===== config.mk =====
export PLATFORM = asap7
export DESIGN_NAME = nw_job_sequencer_flat
export DESIGN_NICKNAME = d
export VERILOG_FILES = /design/src/rtl/nw_pkg.sv /design/src/rtl/nw_job_sequencer_if.sv /design/src/rtl/nw_trace_step.sv /design/src/rtl/nw_job_sequencer.sv /design/src/flat_wrapper.sv
export SDC_FILE = /design/constraint.sdc
export NUM_CORES = 1
export LEC_CHECK = 0
export BUFFER_PORTS_ARGS = -buffer_cell BUFx2_ASAP7_75t_R
export CAP_MARGIN = 20
export CORE_MARGIN = 1
export CORE_UTILIZATION = 47
export CORNER = TC
export DETAILED_ROUTE_END_ITERATION = 12
export PLACE_DENSITY = 0.78
export SETUP_SLACK_MARGIN = 2.0
export SLEW_MARGIN = 20
export SYNTH_ARGS = -nofsm -noshare
export SYNTH_HDL_FRONTEND = slang
export SYNTH_SLANG_ARGS = --single-unit

===== constraint.sdc =====
# times in ps, capacitances in fF
create_clock -name clk -period 234 [get_ports clk]
set_input_delay 11.7 -clock clk [delete_from_list [all_inputs] [get_ports clk]]
set_output_delay 11.7 -clock clk [all_outputs]
set_load 1 [all_outputs]

===== src/rtl/nw_pkg.sv =====
// Shared definitions for the Needleman-Wunsch job sequencer.
// Holds the direction-matrix encoding, the sequencer state type and the
// error codes reported on err_code.
package nw_pkg;

    // Direction matrix encoding as produced by the scoring grid.
    localparam logic [1:0] TOP_DIR    = 2'b00;
    localparam logic [1:0] LEFT_DIR   = 2'b01;
    localparam logic [1:0] CORNER_DIR = 2'b10;
    localparam logic [1:0] BAD_DIR    = 2'b11;

    typedef enum logic [1:0] {
        StIdle   = 2'b00,
        StLoad   = 2'b01,
        StSettle = 2'b10,
        StTrace  = 2'b11
    } state_t;

    localparam logic [1:0] ERR_NONE    = 2'b00;
    localparam logic [1:0] ERR_TIMEOUT = 2'b01;
    localparam logic [1:0] ERR_ILLEGAL = 2'b10;
    localparam logic [1:0] ERR_LOST    = 2'b11;

endpackage


===== src/rtl/nw_job_sequencer_if.sv =====
// Bundle of every non-clock/reset signal of nw_job_sequencer.
//   job input : in_valid, in_ready, in_s1, in_s2
//   grid side : grid_s1, grid_s2, grid_clear, grid_valid, dir_x, dir_y, dir_in
//   path out  : path_valid, path_ready, path_x, path_y, path_last
//   status    : busy, done, err, err_code
// modport master is the sequencer; modport slave is its environment
// (job source, scoring grid and path consumer).
interface nw_job_sequencer_if #(
    parameter int unsigned LENGTH      = 10,
    parameter int unsigned CWIDTH      = 2,
    parameter int unsigned CORD_LENGTH = 8
);
    localparam int unsigned SW = LENGTH * CWIDTH;

    logic                   in_valid;
    logic                   in_ready;
    logic [SW-1:0]          in_s1;
    logic [SW-1:0]          in_s2;
    logic [SW-1:0]          grid_s1;
    logic [SW-1:0]          grid_s2;
    logic                   grid_clear;
    logic                   grid_valid;
    logic [CORD_LENGTH-1:0] dir_x;
    logic [CORD_LENGTH-1:0] dir_y;
    logic [1:0]             dir_in;
    logic                   path_valid;
    logic                   path_ready;
    logic [CORD_LENGTH-1:0] path_x;
    logic [CORD_LENGTH-1:0] path_y;
    logic                   path_last;
    logic                   busy;
    logic                   done;
    logic                   err;
    logic [1:0]             err_code;

    modport master (
        input  in_valid, in_s1, in_s2, grid_valid, dir_in, path_ready,
        output in_ready, grid_s1, grid_s2, grid_clear, dir_x, dir_y,
               path_valid, path_x, path_y, path_last, busy, done, err, err_code
    );

    modport slave (
        output in_valid, in_s1, in_s2, grid_valid, dir_in, path_ready,
        input  in_ready, grid_s1, grid_s2, grid_clear, dir_x, dir_y,
               path_valid, path_x, path_y, path_last, busy, done, err, err_code
    );

endinterface


===== src/rtl/nw_trace_step.sv =====
// One traceback step through the direction matrix (purely combinational).
//   x, y     : current cell
//   dir      : direction stored at (y, x)
//   nx, ny   : next cell
//   illegal  : dir is the unused code and no edge guard applied
//   last     : current cell is (0,0)
// On the top row or left column the walk is forced along the edge, so a
// zero coordinate is never decremented regardless of dir.
module nw_trace_step
    import nw_pkg::*;
#(
    parameter int unsigned CORD_LENGTH = 8
) (
    input  logic [CORD_LENGTH-1:0] x,
    input  logic [CORD_LENGTH-1:0] y,
    input  logic [1:0]             dir,
    output logic [CORD_LENGTH-1:0] nx,
    output logic [CORD_LENGTH-1:0] ny,
    output logic                   illegal,
    output logic                   last
);

    localparam logic [CORD_LENGTH-1:0] ONE = CORD_LENGTH'(1);

    always_comb begin
        nx      = x;
        ny      = y;
        illegal = 1'b0;
        last    = (x == '0) && (y == '0);
        if (x == '0) begin
            if (y != '0) ny = y - ONE;
        end else if (y == '0) begin
            nx = x - ONE;
        end else begin
            case (dir)
                TOP_DIR:    ny = y - ONE;
                LEFT_DIR:   nx = x - ONE;
                CORNER_DIR: begin
                    nx = x - ONE;
                    ny = y - ONE;
                end
                default:    illegal = 1'b1;
            endcase
        end
    end

endmodule


===== src/rtl/nw_job_sequencer.sv =====
// Runs one Needleman-Wunsch alignment job at a time on the combinational
// scoring grid: accepts a string pair, holds the grid in clear for a cycle,
// waits for the corner cell to settle, then walks the direction matrix from
// (LENGTH-1, LENGTH-1) back to (0,0), streaming coordinates with backpressure.
// Ports:
//   clk, reset : clock, synchronous active-low reset
//   bus        : nw_job_sequencer_if.master (job input, grid side, path output,
//                busy/done/err status)
module nw_job_sequencer
    import nw_pkg::*;
#(
    parameter int unsigned LENGTH        = 10,
    parameter int unsigned CWIDTH        = 2,
    parameter int unsigned CORD_LENGTH   = 8,
    parameter int unsigned SETTLE_CYCLES = 4,
    parameter int unsigned TIMEOUT       = 64
) (
    input  logic                clk,
    input  logic                reset,
    nw_job_sequencer_if.master  bus
);

    localparam int unsigned SW    = LENGTH * CWIDTH;
    localparam int unsigned CNT_W = $clog2(TIMEOUT + 1);

    localparam logic [CORD_LENGTH-1:0] START      = CORD_LENGTH'(LENGTH - 1);
    localparam logic [CNT_W-1:0]       SETTLE_MIN = CNT_W'(SETTLE_CYCLES - 1);
    localparam logic [CNT_W-1:0]       CNT_LIMIT  = CNT_W'(TIMEOUT - 1);

    state_t                 state_q, state_d;
    logic [SW-1:0]          s1_q, s1_d;
    logic [SW-1:0]          s2_q, s2_d;
    logic [CORD_LENGTH-1:0] x_q, x_d;
    logic [CORD_LENGTH-1:0] y_q, y_d;
    logic [CNT_W-1:0]       cnt_q, cnt_d;
    logic                   done_q, done_d;
    logic                   err_q, err_d;
    logic [1:0]             code_q, code_d;

    logic [CORD_LENGTH-1:0] step_x, step_y;
    logic                   step_illegal, step_last;
    logic                   accept;

    nw_trace_step #(
        .CORD_LENGTH (CORD_LENGTH)
    ) u_step (
        .x       (x_q),
        .y       (y_q),
        .dir     (bus.dir_in),
        .nx      (step_x),
        .ny      (step_y),
        .illegal (step_illegal),
        .last    (step_last)
    );

    always_ff @(posedge clk) begin
        if (!reset) begin
            state_q <= StIdle;
            s1_q    <= '0;
            s2_q    <= '0;
            x_q     <= START;
            y_q     <= START;
            cnt_q   <= '0;
            done_q  <= 1'b0;
            err_q   <= 1'b0;
            code_q  <= ERR_NONE;
        end else begin
            state_q <= state_d;
            s1_q    <= s1_d;
            s2_q    <= s2_d;
            x_q     <= x_d;
            y_q     <= y_d;
            cnt_q   <= cnt_d;
            done_q  <= done_d;
            err_q   <= err_d;
            code_q  <= code_d;
        end
    end

    always_comb begin
        state_d = state_q;
        s1_d    = s1_q;
        s2_d    = s2_q;
        x_d     = x_q;
        y_d     = y_q;
        cnt_d   = cnt_q;
        done_d  = 1'b0;
        err_d   = 1'b0;
        code_d  = code_q;
        accept  = bus.in_valid && bus.in_ready;

        case (state_q)
            StIdle: begin
                if (accept) begin
                    s1_d    = bus.in_s1;
                    s2_d    = bus.in_s2;
                    x_d     = START;
                    y_d     = START;
                    state_d = StLoad;
                end
            end
            StLoad: begin
                cnt_d   = '0;
                state_d = StSettle;
            end
            StSettle: begin
                cnt_d = cnt_q + CNT_W'(1);
                if (cnt_q >= SETTLE_MIN && bus.grid_valid) begin
                    state_d = StTrace;
                end else if (cnt_q == CNT_LIMIT) begin
                    err_d   = 1'b1;
                    code_d  = ERR_TIMEOUT;
                    state_d = StIdle;
                end
            end
            StTrace: begin
                // Losing grid_valid outranks any beat offered in the same cycle.
                if (!bus.grid_valid) begin
                    err_d   = 1'b1;
                    code_d  = ERR_LOST;
                    state_d = StIdle;
                end else if (bus.path_ready) begin
                    if (step_last) begin
                        done_d  = 1'b1;
                        state_d = StIdle;
                    end else if (step_illegal) begin
                        err_d   = 1'b1;
                        code_d  = ERR_ILLEGAL;
                        state_d = StIdle;
                    end else begin
                        x_d = step_x;
                        y_d = step_y;
                    end
                end
            end
            default: state_d = StIdle;
        endcase
    end

    assign bus.in_ready   = (state_q == StIdle) && reset;
    assign bus.grid_s1    = s1_q;
    assign bus.grid_s2    = s2_q;
    assign bus.grid_clear = (state_q == StIdle) || (state_q == StLoad);
    assign bus.dir_x      = x_q;
    assign bus.dir_y      = y_q;
    // Gated by grid_valid so no beat can complete in a cycle that aborts.
    assign bus.path_valid = (state_q == StTrace) && bus.grid_valid;
    assign bus.path_x     = x_q;
    assign bus.path_y     = y_q;
    assign bus.path_last  = step_last;
    assign bus.busy       = (state_q != StIdle);
    assign bus.done       = done_q;
    assign bus.err        = err_q;
    assign bus.err_code   = code_q;

endmodule


===== src/flat_wrapper.sv =====
// flat-port wrapper written by rule: the top's interface ports become plain ports
module nw_job_sequencer_flat import nw_pkg::*;
#(
    parameter int unsigned LENGTH        = 10,
    parameter int unsigned CWIDTH        = 2,
    parameter int unsigned CORD_LENGTH   = 8,
    parameter int unsigned SETTLE_CYCLES = 4,
    parameter int unsigned TIMEOUT       = 64
)
  (clk, reset, bus_in_valid, bus_in_s1, bus_in_s2, bus_grid_valid, bus_dir_in, bus_path_ready, bus_in_ready, bus_grid_s1, bus_grid_s2, bus_grid_clear, bus_dir_x, bus_dir_y, bus_path_valid, bus_path_x, bus_path_y, bus_path_last, bus_busy, bus_done, bus_err, bus_err_code);
  nw_job_sequencer_if #(.LENGTH(LENGTH), .CWIDTH(CWIDTH), .CORD_LENGTH(CORD_LENGTH)) bus_i ();
  input  logic clk;
  input  logic reset;
  input wire logic [$bits(bus_i.in_valid)-1:0] bus_in_valid;
  input wire logic [$bits(bus_i.in_s1)-1:0] bus_in_s1;
  input wire logic [$bits(bus_i.in_s2)-1:0] bus_in_s2;
  input wire logic [$bits(bus_i.grid_valid)-1:0] bus_grid_valid;
  input wire logic [$bits(bus_i.dir_in)-1:0] bus_dir_in;
  input wire logic [$bits(bus_i.path_ready)-1:0] bus_path_ready;
  output wire logic [$bits(bus_i.in_ready)-1:0] bus_in_ready;
  output wire logic [$bits(bus_i.grid_s1)-1:0] bus_grid_s1;
  output wire logic [$bits(bus_i.grid_s2)-1:0] bus_grid_s2;
  output wire logic [$bits(bus_i.grid_clear)-1:0] bus_grid_clear;
  output wire logic [$bits(bus_i.dir_x)-1:0] bus_dir_x;
  output wire logic [$bits(bus_i.dir_y)-1:0] bus_dir_y;
  output wire logic [$bits(bus_i.path_valid)-1:0] bus_path_valid;
  output wire logic [$bits(bus_i.path_x)-1:0] bus_path_x;
  output wire logic [$bits(bus_i.path_y)-1:0] bus_path_y;
  output wire logic [$bits(bus_i.path_last)-1:0] bus_path_last;
  output wire logic [$bits(bus_i.busy)-1:0] bus_busy;
  output wire logic [$bits(bus_i.done)-1:0] bus_done;
  output wire logic [$bits(bus_i.err)-1:0] bus_err;
  output wire logic [$bits(bus_i.err_code)-1:0] bus_err_code;
  assign bus_i.in_valid = bus_in_valid;
  assign bus_i.in_s1 = bus_in_s1;
  assign bus_i.in_s2 = bus_in_s2;
  assign bus_i.grid_valid = bus_grid_valid;
  assign bus_i.dir_in = bus_dir_in;
  assign bus_i.path_ready = bus_path_ready;
  assign bus_in_ready = bus_i.in_ready;
  assign bus_grid_s1 = bus_i.grid_s1;
  assign bus_grid_s2 = bus_i.grid_s2;
  assign bus_grid_clear = bus_i.grid_clear;
  assign bus_dir_x = bus_i.dir_x;
  assign bus_dir_y = bus_i.dir_y;
  assign bus_path_valid = bus_i.path_valid;
  assign bus_path_x = bus_i.path_x;
  assign bus_path_y = bus_i.path_y;
  assign bus_path_last = bus_i.path_last;
  assign bus_busy = bus_i.busy;
  assign bus_done = bus_i.done;
  assign bus_err = bus_i.err;
  assign bus_err_code = bus_i.err_code;
  nw_job_sequencer #(.LENGTH(LENGTH), .CWIDTH(CWIDTH), .CORD_LENGTH(CORD_LENGTH), .SETTLE_CYCLES(SETTLE_CYCLES), .TIMEOUT(TIMEOUT)) u_core (.clk(clk), .reset(reset), .bus(bus_i));
endmodule

==> results of run 1 <==
logic make-up (layout without fill, tap and decap cells):
| group | count (synthesis) | count (layout) | synth area share (%) |
|---|---|---|---|
| flip-flops | 69 | 69 | 40.1 |
| buffers and inverters | 118 | 430 | 12.9 |
| AND/OR/NAND/NOR | 134 | 134 | 24.6 |
| AO/OA/AOI/OAI | 104 | 104 | 22.4 |
worst max path at each step:
stage / endpoint / slack [ps] / cells past startpoint
6_report: u_core.bus.dir_x[1] / -24 / 5
5_1_grt: u_core.bus.dir_x[1] / -28 / 5
4_1_cts: bus_path_last / -24 / 4
3_5_place_dp: u_core.bus.dir_x[1] / -23 / 5
3_3_place_gp: u_core.bus.dir_x[1] / -19 / 5
2_1_floorplan: u_core.bus.err_code[0] / -30 / 5
placed cells by master, fill, tap and decap left out, types with 9 or more instances in the layout:
cell	instances
OR3x1	13
AND3x1	57
BUFx2	262
AO21x1	53
INVx1	72
DFFHQNx1	69
BUFx3	60
AO32x1	9
AND2x2	13
BUFx6f	20
NAND2x1	9
area by class of cell:
type / instances / area (um^2)
fillers: 445 / 22.5
flip-flops and latches: 69 / 20.1
inverters: 77 / 3.48
well taps: 74 / 2.16
repair buffers: 338 / 27.9
multi-input cells: 238 / 24.9
clock buffers: 15 / 1.40
tightest hold or removal path, delay by kind of cell:
kind | cells | cell delay (ps)
buf+inv | 2 | 35
compound gates | 1 | 18
simple gates | 1 | 18
routing by layer:
layer  wire, um  share of wire, %
M5           79               5.2
M3          746                49
M7            0                 0
M6            0                 0
M4          174                11
M2          525                34
registers in the layout, summed over array words and instances (netlist names):
signal	flops
u_core.cnt_q	7
u_core.bus.grid_s1	20
u_core.bus.done	1
u_core.bus.dir_x	8
u_core.bus.grid_s2	20
u_core.state_q	2
u_core.bus.err	1
u_core.bus.err_code	2
u_core.bus.dir_y	8
report_power, final:
group	leakage [nW]	total [mW]	internal, mW	switching, mW
clock	1.57	0.212	0.0942	0.118
combinational	70.4	0.555	0.306	0.249
sequential	15.3	0.454	0.432	0.0215
total	87.2	1.22	0.832	0.389
through the flow:
step           TNS (ps)  power [mW]  worst slack (ps)  util (%)  cells
2_1_floorplan      -342       0.721             -30.3         -    425
3_3_place_gp       -303       0.875             -19.5      62.4    639
3_5_place_dp       -439       0.879             -23.0      62.4    639
4_1_cts            -615        1.19             -24.4      76.4    799
5_1_grt           -1314        1.26             -28.4      78.0    811
6_report           -872        1.22             -24.2      78.0    811
timing repair:
action | in CTS | in global routing
cloned | 5 | 1
endpoints found under the hold margin | 47 | 0
endpoints found under the setup margin | 67 | 70
pin swaps | 27 | 30
gates resized for setup | 46 | 16
setup buffers | 14 | 11
hold buffers | 127 | 0
==> run summary, run 1 <==
Portion of synthesized cell area occupied by the leading cell type: 40.1%. The tools report the root buffer selected by CTS as BUFx2. The final setup violation count came out at 67. The logs give 47.4% for the relative slew slack and 0 for the total overflow reported by the global router.

Pin placement for this block handled 128 I/O pins. Averaged over all synthesized cells, the footprint is 0.118 um^2. The initial DRC count came out at 80.

STA classifies the critical path endpoint as a flip-flop. For this run, global-route usage on M3 was measured as 24.9%. Yosys attributes the largest share of cell area to DFFHQNx1 40%, AND3x1 11%, AO21x1 9.4%. The flow ran to the end, but the final reports show violations. Along the worst path, the maximum fanout reaches 5. After legalization and detailed placement, the total HPWL measured 870 um.

The cell count after synthesis came out at 425. In this run the critical register-to-register path is launched from u_core.bus.dir_y[3]. The run gives 0 as the max-slew violation count.

The number of max-cap violations was 0; the power per cell area was 15300 mW/mm^2. The logs give 50.2 um^2 for the cell area after technology mapping and 9 for the clock buffer count from CTS. Final hold analysis gives a worst-case slack of 5.53 ps.

The number of DRC violations after detailed routing was 0. In this run the number of H-tree levels came out at 3. The net count of the mapped netlist came out at 472. The core region is 102 um^2. The cell with the most instances after synthesis is INVx1. STA classifies the critical path startpoint as a flip-flop. Port buffering added 127 buffers. In this run the worst setup path begins at u_core.bus.dir_y[3]. The logs give 5255 for the via count and 80.0 um^2 for the final design instance area without fill. The global-route wire length before repair is 2360 um. In this run the most used layer during global routing was M2.

Gate family responsible for the most delay along the worst path: simple AND/OR/NAND/NOR gates. The initial utilization of the core area, before any placement, comes to 49.0%. The largest net degree at the start of global routing was 61. The number of warning messages in the yosys log was 1; the post-layout minimum cycle time was 258 ps. TritonCTS built the clock tree. The area growth from synthesis to layout is 59.4%. For this run, asynchronously set or reset flops after synthesis account for 0%. Critical path's largest stage delay: 63 ps. For the clock sink total, the log shows 69. For this run, the register share of the synthesized area comes to 40.1%.

Measured along the x axis, the die boundary spans 12.3 um. The worst hold path stage count is 4. The detail route stage leaves a number of antenna-violating nets equal to 0. The logs give 0 for the final count of hold timing violations and 294 ps for the required time at the endpoint of the critical path.

After detailed placement, the total cell area comes to 64.0 um^2. The slowest stage of the critical path is the DFFHQNx1 cell. At the later pin of the worst-skew pair, clock insertion delay measures 63 ps.

The origin of the worst min-delay path was bus_in_valid. The checks that failed: negative setup slack. Counting instances in the post-synthesis netlist gives the leading cell types as 77 x INVx1, 69 x DFFHQNx1, 61 x AND3x1. The endpoint identified for the worst register-to-register timing path is u_core.bus.dir_x[1].

The critical path goes through AND5x2 -> AOI221x1 -> OR3x1 -> AO21x1 -> AO32x1. For this run, the leading register cell type out of synthesis is DFFHQNx1. The type of the most critical hold path was in -> reg. For the number of global-route vias before repair, the log shows 4964.

The die covers 152 um^2. In the global route stage, M2 resource usage came out at 25.5%. Setup repair after global routing could not meet its margin everywhere. The post-synthesis register bit count came out at 69. Classification of the worst setup path: reg -> reg. Across every metal layer, demand over resource in global routing totals 11.9%.

The destination of the worst hold path was u_core.state_q[1]. The share of the clock period used by the worst path after layout was 110%; the deepest clock path buffer count was 2. The first TritonRoute pass finished after 3 iterations.

After detailed routing, the number of vias per cell comes to 6.48. For the pin with the worst max-slew slack, the measured transition is 168 ps. VDD sags by at most 0.00732 V. Summed over all cells, the static leakage comes to 87.2 nW. The count of distinct cell types in the synthesized netlist came out at 29.

After detailed routing, the average wire length per cell comes to 1.88 um. The M4 track demand over resource in global routing is 3.02%. For the last weighted congestion value of the routability-driven placer, the log shows 0.526. The post-layout net count was 780; the worst setup skew after layout was 6.12 ps.

Together, buffers and inverters on the worst path number 0. The logs give 0 for the final antenna diode count and 1530 um for the aggregate routed wire length. Clock-pin slew was measured on the worst setup and hold paths at 34 ps.

STA puts the critical path data arrival time at 318 ps. Across all register-to-register paths, the minimum setup slack is -24 ps. For the worst flop-to-flop path, the logic depth is 5. Derived from the worst setup path, the maximum achievable clock frequency is 3.87 GHz. From bottom edge to top edge, the die measures 12.3 um. The least setup slack across all paths after layout was -24.2 ps; the fraction of layout cells with a size suffix above 1 was 55.9%. The floorplan has 37 rows.

The most area-hungry cell type in the Yosys netlist was DFFHQNx1.
(Power assumes the default switching activity.)
==> run 2: changes to the inputs <==
==> constraint.sdc (replaced) <==
# times in ps, capacitances in fF
create_clock -name clk -period 234 [get_ports clk]
set_input_delay 35.1 -clock clk [delete_from_list [all_inputs] [get_ports clk]]
set_output_delay 35.1 -clock clk [all_outputs]
set_load 1 [all_outputs]
==> run 2 against run 1 <==
  * Count of clock-buffer cells in the layout unchanged
  * Die area unchanged
  * The run still ends with negative setup slack unresolved
  * Largest cell class unchanged
  * Clock power up 17%
==> run summary, run 2 (synthesis results as in run 1) <==
Leaving out fill and tap cells, the most frequent cell in the layout is BUFx2. The first detailed-routing pass took 2 iterations. Once the floorplan was initialized, standard cells occupied 49.0% of the core. For the worst setup path, the data required time is 199 ps.

Prior to clock tree synthesis, the placed netlist has a worst setup slack of -21.6 ps. The maximum vdd drop was 0.00808 V. In this run the number of H-tree levels came out at 3. For the initial DRC count, the log shows 88.

The tools report the number of global-route vias before repair as 4547. In this run the most critical hold path is launched from bus_in_valid. The tools report the net switching power of the design as 0.394 mW.

After global routing the overflow that remains totals 0. In this run the deepest clock path goes through 2 buffers. In this run the worst hold path is classified as in -> reg. The final count of hold timing violations is 0, and the leakage power summed over all cells is 88.4 nW. The logs give 3.68 GHz for the fmax and 69 for the clock sink total.

Capture instance of the worst register-to-register path: u_core.bus.dir_x[5]. The power per cell area was 16100 mW/mm^2. The root buffer selected by CTS was BUFx2.

The via-per-instance ratio works out to 6.57. Once placement completed, the tool counted placed cells totaling 638. The tools report the max-slew violation count as 0.

For this run, the slowest stage of the critical path takes 62 ps. Entering global routing, the biggest net connects 44 pins. The checks that failed: negative setup slack. The count of pins on the block boundary is 128, and the clock buffer count from CTS is 9. The run gives 102 um^2 as the core area. The setup check on the worst reg-to-reg path leaves a slack of -33 ps. The last weighted congestion value of the routability-driven placer was 0.530. The signal on the critical path passes through AND3x4 -> BUFx6f -> AND2x4 -> AND2x4 -> BUFx6f. For the worst setup path, the data arrival time is 236 ps. Across the run, the number of max-cap violations was 0. Clock skew on the completed layout was measured at 5.81 ps. Internal power: 0.869 mW. The worst setup path is launched from a flip-flop. The highest-delay cell along the critical path is DFFHQNx1. During placement, the flow inserted port buffers numbering 127.

The vertical die dimension was 12.3 um; the share of the clock period used by the worst path after layout was 116%. The die covers 152 um^2. The path with the worst hold slack has its endpoint at u_core.state_q[1].

Number of cells on the worst reg-to-reg path: 7. The detailed placement HPWL was 873 um; the clock latency reported for the late side of the worst-skew pair was 65 ps. The first global-routing pass estimated 2110 um of wire. The final antenna diode count is 0. By startpoint and endpoint, the worst setup path is classified as reg -> out. At the pin with the least slew margin, the transition time is 108 ps. In the layout the commonest cells are 209 x BUFx2, 69 x DFFHQNx1, 65 x BUFx3.

Start of the worst register-to-register path: u_core.bus.dir_y[6]. Number of DRC violations after detailed routing: 0. Net switching is 31.2% of the power. The average wire per standard cell works out to 1.89 um. For the post-route antenna net violation count, the log shows 0. The power share of the sequential group is 35.6%, and the number of standard-cell rows in the floorplan is 37. In this run the horizontal extent of the chip is 12.3 um. The run finished, with violations left. The area growth from synthesis to layout is 56.0%. For this run, the number of standard cells in the final layout without fillers is 769. Total power for the finished layout comes to 1.26 mW. Measured against its own limit, the worst slew margin works out to 66.1%. The worst hold path passes through 3 cells. The maximum fanout along the worst path works out to 3. The least setup slack across all paths after layout was -37.5 ps; the post-layout net count was 737. Setup violations remaining at the end of the flow were counted as 67. TritonCTS built the clock tree.

The clock transition at the registers of the reported paths is 37 ps. The relative contribution of combinational cells to total power is 44.7%, and the overall fraction of global-route tracks in use is 10.6%. Setup repair after global routing could not meet its margin everywhere. The via count came out at 5052.

The worst setup path is captured at a primary output. The fraction of layout cells with a size suffix above 1 was 55.0%; the clock group share of total power was 19.6%. Counting I/O delays and the setup requirement, the final critical path takes 272 ps. Aggregate routed wire length: 1450 um.
-- run 2: cell types whose count changed in the layout (fill, tap and decap cells not counted), moves of 2 or more --
cell,before,now
INVx3,1,3
AND3x1,57,59
BUFx6f,20,25
INVx1,72,60
BUFx12f,4,7
BUFx2,262,209
AND3x2,3,1
BUFx4,2,0
INVx2,3,13
BUFx3,60,65
-- run 2: layout make-up --
class	instances	area, um^2
Clock inverter	1	0.102
Fill cell	461	24.2
Inverter	77	3.69
Multi-Input combinational cell	238	24.9
Timing Repair Buffer	295	25.6
Tap cell	74	2.16
Clock buffer	15	1.63
Sequential cell	69	20.1
-- run 2: layer usage --
metal  track usage, %  up-vias  routed length (um)
M2               23.3     2629                 499
M3               20.8      401                 701
M7                  0        -                   0
M5               4.13        0                  68
M1                  -     1947                   -
M4               3.41       75                 180
M6                  0        0                   0
-- run 2: power by group through the flow --
stage                     logic [mW]  registers (mW)  clock network, mW
final                          0.565           0.450              0.248
after global routing           0.586           0.452              0.261
after CTS                      0.514           0.449              0.248
after detailed placement       0.403           0.467                  0
after global placement         0.400           0.466                  0
after floorplan                0.253           0.468                  0
-- run 2: worst max-delay path by stage --
stage	startpoint	to	slack [ps]	depth (start not counted)
final	u_core.bus.dir_y[2]	bus_path_last	-38	5
after global routing	u_core.bus.dir_y[2]	bus_path_last	-48	5
after CTS	u_core.bus.dir_x[5]	bus_path_last	-39	4
after detailed placement	u_core.bus.dir_y[6]	u_core.bus.dir_x[1]	-22	5
after global placement	u_core.bus.dir_y[6]	u_core.bus.dir_x[1]	-19	5
after floorplan	u_core.cnt_q[0]	u_core.bus.err_code[0]	-30	5
-- run 2: per-stage QoR --
stage          cell area [um^2]  TNS (ps)  util (%)  hold WS, ps
2_1_floorplan              50.5      -342         -         37.2
3_3_place_gp               63.9      -279      62.3         59.0
3_5_place_dp               63.9      -412      62.3         59.2
4_1_cts                    73.5      -857      71.7        0.239
5_1_grt                    78.3     -1586      76.4        0.413
6_report                   78.3     -1333      76.4         5.49
-- run 2: critical path: cells and delay by family (launching register included) --
family,cells,cell delay (ps)
flip-flops,1,62
AND/OR/NAND/NOR,3,75
buffers and inverters,2,33
-- run 2: repair_timing --
item	4_1_cts	5_1_grt
setup buffers	17	18
pin swaps	27	28
gates cloned	5	0
hold endpoints to repair	41	38
setup endpoints to repair	68	99
hold buffers	41	38
resized for setup	64	32
